File: src/rtl/fifo_rd_stream.sv
// Read-side adapter for a registered-read async FIFO. It turns the ren/empty/rdata
// interface into a full-throughput valid/ready stream and frames it into fixed-length packets.
module fifo_rd_stream #(
  parameter int WIDTH   = 8,
  parameter int PKT_LEN = 4
) (
  input  logic             i_clk,
  input  logic             i_rst_n,
  output logic             o_fifo_ren,
  input  logic             i_fifo_empty,
  input  logic [WIDTH-1:0] i_fifo_rdata,
  output logic             o_valid,
  input  logic             i_ready,
  output logic [WIDTH-1:0] o_data,
  output logic             o_last,
  output logic [1:0]       o_level
);

  localparam int CW = (PKT_LEN > 1) ? $clog2(PKT_LEN) : 1;
  localparam logic [CW-1:0] LAST_BEAT = CW'(PKT_LEN - 1);

  logic [WIDTH-1:0] mem [2];
  logic             head;
  logic             tail;
  logic             inflight;
  logic [1:0]       occ;
  logic [CW-1:0]    count;
  logic             pop;
  logic [2:0]       proj;

  assign o_valid = (occ != 2'd0);
  assign o_data  = mem[head];
  assign o_level = occ;
  // For PKT_LEN=1 the counter is pinned at 0, so o_last stays high.
  assign o_last  = (count == LAST_BEAT);

  // proj is next-cycle occupancy. Reads are only issued while it leaves room for
  // the word they return, so the buffer never overflows. Gating with i_rst_n keeps
  // ren low for as long as reset is held.
  always_comb begin
    pop        = o_valid & i_ready;
    proj       = {1'b0, occ} + {2'b00, inflight} - {2'b00, pop};
    o_fifo_ren = i_rst_n & ~i_fifo_empty & (proj < 3'd2);
  end

  always_ff @(posedge i_clk or negedge i_rst_n) begin
    if (!i_rst_n) begin
      mem[0]   <= '0;
      mem[1]   <= '0;
      head     <= 1'b0;
      tail     <= 1'b0;
      inflight <= 1'b0;
      occ      <= '0;
      count    <= '0;
    end else begin
      if (inflight) begin
        mem[tail] <= i_fifo_rdata;
        tail      <= ~tail;
      end
      if (pop) begin
        head  <= ~head;
        count <= (count == LAST_BEAT) ? '0 : count + 1'b1;
      end
      occ      <= proj[1:0];
      inflight <= o_fifo_ren;
    end
  end

endmodule
File: config.mk
export PLATFORM = ihp-sg13g2
export DESIGN_NAME = fifo_rd_stream
export DESIGN_NICKNAME = d
export VERILOG_FILES = /design/src/rtl/fifo_rd_stream.sv
export SDC_FILE = /design/constraint.sdc
export NUM_CORES = 1
export LEC_CHECK = 0
export ABC_CLOCK_PERIOD_IN_PS = 1000
export BUFFER_PORTS_ARGS = -buffer_cell sg13g2_buf_2
export CORE_UTILIZATION = 45
export CTS_BUF_LIST = sg13g2_buf_2
export CTS_CLUSTER_DIAMETER = 200
export DETAILED_ROUTE_END_ITERATION = 6
export HOLD_SLACK_MARGIN = 0.02
export PLACE_DENSITY_LB_ADDON = 0.12
export REMOVE_ABC_BUFFERS = 1
export SLEW_MARGIN = 20
export SYNTH_ARGS = -nofsm -noshare
export SYNTH_HDL_FRONTEND = slang
export SYNTH_SLANG_ARGS = --single-unit
File: constraint.sdc
create_clock -name i_clk -period 1 [get_ports i_clk]
set_input_delay 0.1 -clock i_clk [delete_from_list [all_inputs] [get_ports i_clk]]
set_output_delay 0.1 -clock i_clk [all_outputs]
set_load 0.02 [all_outputs]
; After elaboration in Yosys (flattened, before gate mapping)
; Index checks and enable logic that the tools add are counted.
[classes]
n_addsub = 3
n_lt_le_gt_ge = 4
eq_ne = 1
mux = 7
n_bitwise = 8
reduce_logical = 2
[op_table]
columns = operator, count
row1 = two-way mux 8 bit, 4
row2 = bitwise mux 16 bit, 1
row3 = demux 8 bit (select 1 bit), 1
row4 = greater-or-equal comparator 2 bit (second input constant), 2
row5 = NOT 1 -> 2 bit, 2
row6 = adder 2 x 1 -> 3 bit, 1
row7 = AND 1 bit, 3
row8 = less-than comparator 3 x 2 -> 1 bit (second input constant), 1
row9 = NOT 1 bit, 3
row10 = subtractor 3 x 1 -> 3 bit, 1
row11 = adder 2 x 1 -> 2 bit (second input constant), 1
row12 = == test 2 bit (second input constant), 1
row13 = less-than comparator 2 x 1 -> 1 bit (second input constant), 1
row14 = two-way mux 2 bit, 1
row15 = nonzero test 2 bit, 1
row16 = logical AND 1 bit, 1
[word_totals]
ff_bits = 23
in_bits = 12
wordCells = 32

; Depth between registers and ports, before layout
; Gate-level depths: netlist (run 1).
[depth]
ltp_word = 6
depth_mapped = 3
ltp_nobuf = 3

; Worst setup path after synthesis (run 1)
; No wires, ideal clock.
[synth_timing]
path_type = register to register
from = register inflight
to = register inflight
setup_ps = 175
arrival_time_ps = 590
t_required_ps = 825
slack_ps = 235
path_stages_with_launch = 4
n_path_buf = 0
path_cell_list = dfrbpq_1 nand2b_1 a21o_1 a21oi_1
[synth_between]
elab_chain_cells = 4
[synth_lines]
columns = item, line
row1 = "start, declared", 25  ; logic inflight;
row2 = "start signal, assigned", 65  ; inflight <= o_fifo_ren;
row3 = adder 2 x 1 -> 3 bit, 42  ; proj = {1'b0, occ} + {2'b00, inflight} - {2'b00, pop};
row4 = subtractor 3 x 1 -> 3 bit, 42
row5 = less-than comparator 3 x 2 -> 1 bit, 43  ; o_fifo_ren = i_rst_n & ~i_fifo_empty & (proj < 3'd2);
row6 = AND 1 bit, 43
row7 = named net o_fifo_ren, 9  ; output logic o_fifo_ren,
; The timed path passes the listed nets, and every way through them passes these cells.
; A chain may end at the register's enable or synchronous reset.

; Worst setup path after layout (run 1)
[layout_timing]
from = register inflight
to = output port o_fifo_ren
[layout_between]
elab_chain_cells = 4
[layout_lines]
columns = item, line
row1 = adder 2 x 1 -> 3 bit, 42
row2 = subtractor 3 x 1 -> 3 bit, 42
row3 = less-than comparator 3 x 2 -> 1 bit, 43
row4 = AND 1 bit, 43
row5 = "end, declared", 9
; Every way passes these cells.

==> results list, run 1 <==
- Outcome: finished, final reports clean
* Tightest slew margin relative to the limit: between 80 and 90%
* Share of cell area taken by muxes after synthesis: 24.7%
* Largest family of logic cells by synthesized area: multiplexers
- Antenna diode instance count: 0
- Average via count per standard cell: roughly 5.6
- Compared with the post-synthesis result, the final layout area differs by 17.4%.
- Largest net degree at the start of global routing: 9
- Of the total power, combinational logic draws between 30 and 40%.
- Synth area leaders: dfrbpq_1, mux2_1, xnor2_1
- Seq cells post-synth: 23
- Summed over all instances, the cell type with the most area after synthesis is dfrbpq_1.
- Worst clock skew: ~0.0064 ns
* Pint: between 2 and 2.5 mW
- Aggregate global routing overflow: 0
* Maximum fanout along the worst path: 6
- Adding up every negative setup slack in the final design gives 0 ns.
- In this run the worst setup path terminates at o_fifo_ren.
- Max-cap violations: 0
* Drt wl/cell: roughly 26 um
- The count of final max-slew check failures was 0.
- CTS Root Cell: buf_2
- R2R depth: 3
- STA puts the critical path data arrival time at 0.84 ns.
- Global-route wire length before repair: 4120 um
- In this run the worst hold path is classified as in2reg.
- Aggregate routed wire length: roughly 2800 um
- Number of buffer cells added on primary ports: 24
* H-tree depth reported by CTS: 2
- Leakage Power: ~120 nW
- Minimum setup slack among reg-to-reg paths: between 0.1 and 0.15 ns
- The tree built by TritonCTS fans out to 23 sinks.
- Synthesis warning total: 1
- Of the total power, registers draw slightly above 60%.
* IO Pins: 25
* Synth Area per Inst: about 26 um^2
- In the synthesized netlist, the number of instances is 70.
- TritonCTS built the clock tree.
* Number of antenna violations at the first check in global routing: 0
- The worst path in the final design needs a cycle of 0.936 ns, including I/O delays and setup.
- The synthesized design devotes to its leading area cell type around 61% of total area.
* Total power: around 3.2 mW
* Vias after detailed routing: about 590
- The number of global-route vias before repair was 660.
- Commonest cells after routing, fill and taps aside: buf_2, mux2_1, dfrbpq_1
* Seq/Total Area, Yosys: approximately 60%
- Hold Violations, Final: 0
- The library cell used most frequently in the layout, excluding fill and tap cells, is buf_2.
- Total of fill cells in the finished design: ~210
* WS Path Type: reg2out
- Power per Cell Area: roughly 1500 mW/mm^2
* Fmax: 1070 MHz
- For this run, the post-layout net count is around 120.
- STA classifies the critical path startpoint as a flop.
* Placeable core region: 0.00383 mm^2
- After synthesis, the netlist uses 16 different library cells.
- Last weighted congestion value of the routability-driven placer: 0.477
* Smallest hold slack: between 0.08 and 0.09 ns
- Setup repair after global routing left no endpoint under its margin.
* Detailed placement HPWL: 2050 um
- Global routing used 4.12% of the available tracks across all layers.
* Tcrit/Tclk final: approximately 94%
* Number of hold buffers added after CTS: 0
- For the worst setup path, the data required time is ~0.9 ns.
* Router iterations before antenna repair: 4
* Tap cell instance count: 0
- The die covers just under 0.01 mm^2.
- VDD sags by at most ~0.0079 V.
- After detailed routing, the number of remaining DRC violations is 0.
* Share of cells above drive strength 1: between 30 and 40%
- The max-fanout violation count came to 0.
- Per report_power, the clock group accounts for around 8.5% of the total.
* Share of synthesized cell area in and, or, nand and nor gates: under 10%
- Final setup vio count: 0
- Clock-pin transition on the worst setup and hold timing paths: roughly 0.060 ns
* Switching share of power: a little under a quarter
- Tracing the worst setup path back leads to its startpoint at inflight$_DFF_PN0_.
- Kind of end point of the critical path: output pin
- Summing the areas of all xor and xnor instances in the mapped netlist gives under 10% of the synthesized area.
- Number of placement rows: 16
* Clk Latency, worst-skew pair: ~0.19 ns
- For this design the total switching power over the nets is approximately 0.74 mW.
- Iteration-0 DRC Markers: 17
- Post-synthesis cell area: 0.00183 mm^2
* Instance count along the most critical hold path: 3
- Buffers inserted during clock tree synthesis total 5.
- Counting along the longest clock path gives a buffer depth of 2.
* R2r startpoint: inflight$_DFF_PN0_
* Die Wd: 98.8 um
- Post-route ant nets: 0
* Initial Utilization: ~48%
* Share of the synthesized area in compound gates (AO/OA/AOI/OAI): 1.19%
- Y dimension of the die: 98.8 um
- Transition time of the tightest slew-check pin: roughly 0.26 ns
- The worst register-to-register path ends at mem[9]$_DFFE_PN0P_.
==> worst min path at each step <==
stage | slack (ns) | endpoint | from
floorplan | 0.20 | count[0]$_DFFE_PN0P_ | i_rst_n
global placement | 0.27 | count[1]$_DFFE_PN0P_ | count[1]$_DFFE_PN0P_
detailed placement | 0.28 | count[1]$_DFFE_PN0P_ | count[1]$_DFFE_PN0P_
CTS | 0.08 | inflight$_DFF_PN0_ | i_fifo_empty
finish | 0.08 | inflight$_DFF_PN0_ | i_fifo_empty
global route | 0.06 | inflight$_DFF_PN0_ | i_fifo_empty
==> per-stage QoR <==
stage / cells / utilization (%) / instance area [um^2] / worst slack, ns
after detailed placement: 97 / 54.1 / 2070 / 0.133
after global routing: 106 / 56.2 / 2150 / 0.00223
final: 106 / 56.2 / 2150 / 0.0643
after CTS: 103 / 55.4 / 2120 / 0.00623
after floorplan: 68 / - / 1800 / 0.228
after global placement: 97 / 54.1 / 2070 / 0.152
==> power by group through the flow <==
stage | logic, mW | registers [mW] | clock network (mW)
global route | 1.07 | 2.01 | 0.329
global placement | 0.997 | 1.99 | 0
CTS | 1.01 | 1.98 | 0.292
detailed placement | 1.00 | 2.00 | 0
floorplan | 0.646 | 1.97 | 0
finish | 0.993 | 1.98 | 0.276
==> worst max-delay path, stage by stage, from the launching register on <==
cell      delay [ns]
dfrbpq_2        0.22
nand2b_1        0.11
a21o_1          0.14
a21oi_2         0.07
buf_2           0.11
==> timing repair <==
item	4_1_cts	5_1_grt
endpoints found under the setup margin	0	6
gates resized for setup	0	3
setup buffers	0	3
==> layout make-up <==
class / count / area [um^2] / share of cell area, %
Clock buffer: 5 / 45.4 / 2.11
Clock inverter: 1 / 5.44 / 0.253
Multi-Input combinational cell: 45 / 680 / 31.6
Sequential cell: 23 / 1130 / 52.5
Timing Repair Buffer: 32 / 292 / 13.6
==> cells by family after synthesis <==
family / after synthesis
and+or+nand+nor: 13
muxes: 25
DFF: 23
AOI/OAI and AO/OA: 2
xor gates and xnor gates: 5
buffers and inverters: 2
==> registers in the layout, summed over array words and instances, names as in the netlist <==
register,cells
mem,16
inflight,1
o_level,2
tail,1
head,1
count,2
==> routing by layer <==
layer / wire length [um] / up-vias / track usage [%]
Metal1: - / 333 / -
Metal2: 1530 / 244 / 10.0
Metal3: 1220 / 8 / 6.86
Metal4: 8 / 4 / 0
Metal5: 13 / - / 0
==> cell usage after synthesis <==
cell / n
a21o_1: 1
nand3_1: 2
nand2_1: 2
nand2_2: 1
mux2_1: 25
buf_2: 1
nor2b_2: 2
dfrbpq_1: 23
a21oi_1: 1
and2_1: 1
or2_1: 2
nand2b_1: 2
xnor2_1: 4
and3_1: 1
buf_8: 1
xor2_1: 1
Note: power is estimated with default switching activity, not from simulation.
==> run 2: changes to the inputs <==
Settings changed: BUFFER_PORTS_ARGS -buffer_cell sg13g2_buf_2 to -buffer_cell sg13g2_buf_4.
==> results list, run 2 (synthesized netlist as in run 1, its figures left out) <==
- Commonest cells after routing, fill and taps aside: mux2_1, buf_4, dfrbpq_1 (was buf_2, mux2_1, dfrbpq_1)
- The wire length after detailed routing is 2880 um (was 2770 um).
- Min cycle time layout: 0.920 ns (was 0.936 ns)
* Hold Violations, Final: 0 (unchanged)
- The number of DRC markers after the initial detailed-route iteration is 24 (was 17).
- The arrival time at the worst endpoint is 1.01 ns (was 0.84 ns).
* R2R depth: 3 (unchanged)
* Overall die area: 0.00977 mm^2 (unchanged)
* Kind of launch point of the worst setup path: flop (unchanged)
* WS Path Type: reg2reg (was reg2out)
- Pint: 2.63 mW (was 2.50 mW)
* Final routed DRC violation total: 0 (unchanged)
* Final setup vio count: 0 (unchanged)
* Worst clock skew: 0.00706 ns (was 0.00644 ns)
- The net switching share of the total power came to 23.1% (was 22.9%).
- Outcome: finished, final reports clean (unchanged).
- The net total in the final layout was 121 (was 119).
- The count of cells along the worst hold path is 2 (was 3).
- The worst relative slew slack is 90.2% (was 89.6%).
- Total of fill cells in the finished design: 200 (was 206)
- The I/O pin count is 25 (unchanged).
- Vias after detailed routing: 641 (was 589)
- Initial Utilization: 47.9% (unchanged)
- Post-route ant nets: 0 (unchanged)
* Last weighted congestion value of the routability-driven placer: 0.476 (was 0.477)
- The type of element capturing the critical path is a flop (was output pin).
- Via count of the first global-routing pass: 729 (was 660)
* Setup slack at placement: 0.127 ns (was 0.133 ns)
* Setup TNS: 0 ns (unchanged)
- Worst min-delay path class: in2reg (unchanged)
- The H-tree depth is 2 (unchanged).
- The via density per instance is 5.94 (was 5.56).
- The peak supply drop was 0.00627 V (was 0.00792 V).
* Power per Cell Area: 1490 mW/mm^2 (was 1510 mW/mm^2)
- The final design utilization was 59.8% (was 56.2%).
- Number of antenna violations at the first check in global routing: 0 (unchanged)
* Drt wl/cell: 26.7 um (was 26.2 um)
- Number of buffer cells added on primary ports: 24 (unchanged)
* Y dimension of the die: 98.8 um (unchanged)
- The total congestion overflow after global routing is 0 (unchanged).
- The die boundary width was 98.8 um (unchanged).
- The antenna diode instance count came to 0 (unchanged).
* Share of cells above drive strength 1: 33.3% (was 34.0%)
- The floorplan row count is 16 (unchanged).
- Tcrit/Tclk final: 92.0% (was 93.6%)
* Share of power burned in combinational logic: 33.9% (was 30.6%)
- The largest net degree at the start of global routing is 9 (unchanged).
- Clock-pin transition on the worst setup and hold timing paths: 0.07 ns (was 0.06 ns)
- The count of final max-slew check failures is 0 (unchanged).
- The CTS tree is built (unchanged).
- RSZ-0062 raised after global routing: false (unchanged).
* Total routing usage reported by global routing: 4.59% (was 4.12%)
- Part of the total power dissipated in the clock network: 8.6% (was 8.5%)
- The register with the most flip-flops is mem (unchanged).
* CTS Root Cell: buf_2 (unchanged)
- The count of max-cap constraint violations is 0 (unchanged).
- Tap cell instance count: 0 (unchanged)
* Global-route wire length before repair: 4550 um (was 4120 um)
- The leakage component of the power was 112 nW (was 117 nW).
- The area growth from synthesis to final layout was 24.8% (was 17.4%).
- The fmax is 1090 MHz (was 1070 MHz).
* Relative contribution of sequential cells to total power: 57.5% (was 60.9%)
- The max-fanout violation count is 0 (unchanged).
* Placeable core region: 0.00383 mm^2 (unchanged)
* Clock Sinks: 23 (unchanged)
* Cts bufs inserted: 5 (unchanged)
- Slack of the critical path: 0.0798 ns (was 0.0643 ns)
- The flip-flop count of the largest register, all copies and words added is 16 (unchanged).
* Clk buf depth: 2 (unchanged)
* Detailed placement HPWL: 2160 um (was 2050 um)
- The later-pin clock latency in the skew report came to 0.20 ns (was 0.19 ns).
* Data required time at the worst endpoint: 1.09 ns (was 0.90 ns)
- Router iterations before antenna repair: 4 (unchanged)
- Transition time of the tightest slew-check pin: 0.245 ns (was 0.260 ns)
- The largest fanout of any net on the critical path came to 8 (was 6).
* Psw: 0.792 mW (was 0.744 mW)
-- run 2: cell count changes in the layout (fill, tap and decap cells not counted) --
| cell | before | now |
|---|---|---|
| buf_8 | 1 | 0 |
| buf_1 | 7 | 9 |
| buf_2 | 29 | 5 |
| buf_4 | 0 | 25 |
-- run 2: final timing paths --
kind	from	endpoint	slack, ns
max	inflight$_DFF_PN0_	mem[10]$_DFFE_PN0P_	0.08
max reg2reg	inflight$_DFF_PN0_	mem[10]$_DFFE_PN0P_	0.08
min reg2reg	count[1]$_DFFE_PN0P_	count[1]$_DFFE_PN0P_	0.29
min	i_fifo_rdata[3]	mem[3]$_DFFE_PN0P_	0.08
max in group asynchronous	i_rst_n	mem[4]$_DFFE_PN0P_	0.60
min in group asynchronous	i_rst_n	mem[0]$_DFFE_PN0P_	0.10
-- run 2: metal layers --
layer,global-route usage (%),up-vias,wire length [um]
Metal1,-,339,-
Metal5,0,-,6
Metal3,7.63,13,1340
Metal4,0,2,35
Metal2,11.1,287,1500
-- run 2: metrics by stage --
stage / instances / instance area (um^2) / power [mW] / hold WS [ns]
after global routing: 108 / 2290 / 3.59 / 0.0562
after detailed placement: 97 / 2190 / 3.12 / 0.280
after floorplan: 68 / 1800 / 2.61 / 0.197
final: 108 / 2290 / 3.42 / 0.0848
after global placement: 97 / 2190 / 3.09 / 0.269
after CTS: 103 / 2240 / 3.41 / 0.0767
-- run 2: power by group through the flow --
stage	registers, mW	clock network (mW)	logic [mW]
after global placement	1.99	0	1.10
after global routing	2.00	0.335	1.25
final	1.97	0.293	1.16
after detailed placement	2.00	0	1.12
after floorplan	1.97	0	0.646
after CTS	1.98	0.302	1.12
-- run 2: critical path, cell delays in order, from the launching register on --
cell and delay [ns]:
dfrbpq_2 0.22, buf_1 0.11, nor2b_2 0.27, mux2_1 0.21
-- run 2: cell type report --
class                      instances  area, um^2  area share [%]
sequential                        23        1130            49.4
timing repair buffer              34         428            18.7
multi-input combinational         45         680            29.7
clock buffer                       5        45.4            1.98
clock inverter                     1        5.44           0.238
-- run 2: repair_timing --
| action | 4_1_cts | 5_1_grt |
|---|---|---|
| setup buffers | 0 | 5 |
| hold buffers | 0 | 0 |
| setup endpoints to repair | 6 | 6 |
| endpoints found under the hold margin | 0 | 0 |
| resized for setup | 2 | 2 |
==> run 3: changes to the inputs <==
Settings changed: RECOVER_POWER set to 50.
==> results list, run 3 (synthesized netlist as in run 1, its figures left out) <==
* Outcome: finished, final reports clean (unchanged)
- Maximum fanout along the worst path: 8 (unchanged)
* Clock tree from TritonCTS: built (unchanged)
* Worst min-delay path class: in2reg (unchanged)
* Layout overhead on the synthesized area: 23.8% (was 24.8%)
* Setup TNS: 0 ns (unchanged)
- Number of buffer cells added on primary ports: 24 (unchanged)
- The flip-flop count of the largest register, all copies and words added is 16 (unchanged).
- The total setup violations reported at the end of the flow is 0 (unchanged).
- The average wire per standard cell is 26.5 um (was 26.7 um).
* Global-route wire length before repair: 4550 um (unchanged)
- The arrival time at the worst endpoint was 1.01 ns (about the same).
- The wire length after detailed routing came to 2870 um (was 2880 um).
- The worst-case hold slack is 0.0819 ns (was 0.0848 ns).
- Worst clock skew: 0.00777 ns (was 0.00706 ns)
- RSZ-0062 raised after global routing: false (unchanged)
- The buffer depth of the longest clock path came to 2 (unchanged).
* Vias after detailed routing: 639 (was 641)
* Number of antenna violations at the first check in global routing: 0 (unchanged)
- The hold violation total from the final report was 0 (unchanged).
- Commonest cells after routing, fill and taps aside: mux2_1, buf_4, dfrbpq_1 (unchanged)
* Placed cell area: 0.00219 mm^2 (unchanged)
- The number of detailed-route iterations in the first pass was 4 (unchanged).
- The startpoint of the most critical setup path was inflight$_DFF_PN0_ (unchanged).
- Kind of launch point of the worst setup path: flop (unchanged)
- The clock root buffer is buf_2 (unchanged).
- Post-layout utilization of the core: 59.3% (was 59.8%)
* R2R depth: 3 (unchanged)
* Min cycle time layout: 0.923 ns (was 0.920 ns)
- Endpoint of the worst register-to-register path: mem[10]$_DFFE_PN0P_ (unchanged)
- Total routing usage reported by global routing: 4.59% (unchanged)
- Number of placement rows: 16 (unchanged)
* Last weighted congestion value of the routability-driven placer: 0.476 (unchanged)
- Antenna diode instance count: 0 (unchanged)
* Tap cell instance count: 0 (unchanged)
* Aggregate global routing overflow: 0 (unchanged)
- WS Path Type: reg2reg (unchanged)
- Placeable core region: 0.00383 mm^2 (unchanged)
- Number of hold buffers added after CTS: 0 (unchanged)
* Tightest slew margin relative to the limit: 90.2% (about the same)
- Iteration-0 DRC Markers: 23 (was 24)
- The net total in the final layout came to 121 (unchanged).
* Average via count per standard cell: 5.92 (was 5.94)
- The ratio of total power to cell area came to 1500 mW/mm^2 (was 1490 mW/mm^2).
- The H-tree depth was 2 (unchanged).
- The final HPWL from detailed placement was 2160 um (unchanged).
- The count of max-cap constraint violations was 0 (unchanged).
* Worst vdd rail ir drop: 0.00626 V (was 0.00627 V)
- The leakage component of the power is 112 nW (about the same).
- Overall die area: 0.00977 mm^2 (unchanged)
- Y dimension of the die: 98.8 um (unchanged)
- Slew Viols, Final: 0 (unchanged)
* Minimum setup slack among reg-to-reg paths: 0.08 ns (about the same)
- The number of remaining DRC errors was 0 (unchanged).
* Clk Latency, worst-skew pair: 0.20 ns (about the same)
- Clock-pin transition on the worst setup and hold timing paths: 0.07 ns (about the same)
- The fmax is 1080 MHz (was 1090 MHz).
- Cts bufs inserted: 5 (unchanged)
- Pins over their fanout limit: 0 (unchanged)
- The number of nets with antenna violations after detailed routing was 0 (unchanged).
- Worst setup path end: mem[10]$_DFFE_PN0P_ (unchanged)
- Kind of end point of the critical path: flop (unchanged)
- The number of global-route vias before repair is 729 (unchanged).
- Initial Utilization: 47.9% (unchanged)
- Design area: 0.00227 mm^2 (was 0.00229 mm^2)
- R2r startpoint: inflight$_DFF_PN0_ (unchanged)
* Non-filler instance count after layout: 108 (unchanged)
- Share of cells above drive strength 1: 30.6% (was 33.3%)
* Leading cell type in the layout, fill and taps excluded: mux2_1
* Largest net degree at the start of global routing: 9 (unchanged)
* Placed Cells incl. Taps: 97 (unchanged)
- Data required time at the worst endpoint: 1.09 ns (about the same)
- The register with the most flip-flops is mem (unchanged).
- The fraction of the cycle the final worst path needs came to 92.3% (was 92.0%).
- IO Pins: 25 (unchanged)
- Clock Sinks: 23 (unchanged)
* Transition time of the tightest slew-check pin: 0.245 ns (about the same)
- Die Wd: 98.8 um (unchanged)
-- run 3: stage by stage --
stage | setup WS, ns | power [mW]
after global placement | 0.166 | 3.09
after CTS | 0.0141 | 3.41
after global routing | 0.0178 | 3.58
after floorplan | 0.228 | 2.61
after detailed placement | 0.127 | 3.12
final | 0.0774 | 3.41
-- run 3: layout make-up --
cell class	count	area (um^2)
clock buffer	5	45.4
timing repair buffer	34	414
clock inverter	1	5.44
multi-input combinational	45	677
sequential	23	1130
fill	203	1560
-- run 3: routing by layer --
metal	GRT usage (%)	wire, um	vias up
Metal3	7.63	1340	6
Metal2	11.1	1520	292
Metal5	0	6	-
Metal1	-	-	339
Metal4	0	6	2
-- run 3: worst min-delay path by stage --
stage / startpoint / end / slack (ns) / cells after the start
2_1_floorplan: i_rst_n / count[0]$_DFFE_PN0P_ / 0.20 / 0
3_5_place_dp: count[1]$_DFFE_PN0P_ / count[1]$_DFFE_PN0P_ / 0.28 / 1
4_1_cts: i_fifo_rdata[1] / mem[9]$_DFFE_PN0P_ / 0.08 / 2
6_report: i_fifo_rdata[3] / mem[3]$_DFFE_PN0P_ / 0.08 / 2
3_3_place_gp: count[1]$_DFFE_PN0P_ / count[1]$_DFFE_PN0P_ / 0.27 / 1
5_1_grt: i_fifo_rdata[6] / mem[14]$_DFFE_PN0P_ / 0.06 / 2
-- run 3: timing repair --
action                     4_1_cts  5_1_grt
gates resized for setup          2        2
setup endpoints to repair        6        6
setup buffers                    0        5
-- run 3: worst max-delay path, cell delays in order, from the launching register on --
cell	delay (ns)
dfrbpq_2	0.22
buf_1	0.11
nor2b_2	0.27
mux2_1	0.21
-- run 3: power by group --
group          internal [mW]  switching (mW)  total [mW]
clock                  0.103           0.192       0.295
sequential              1.80           0.163        1.97
combinational          0.714           0.437        1.15
total                   2.62           0.792        3.41
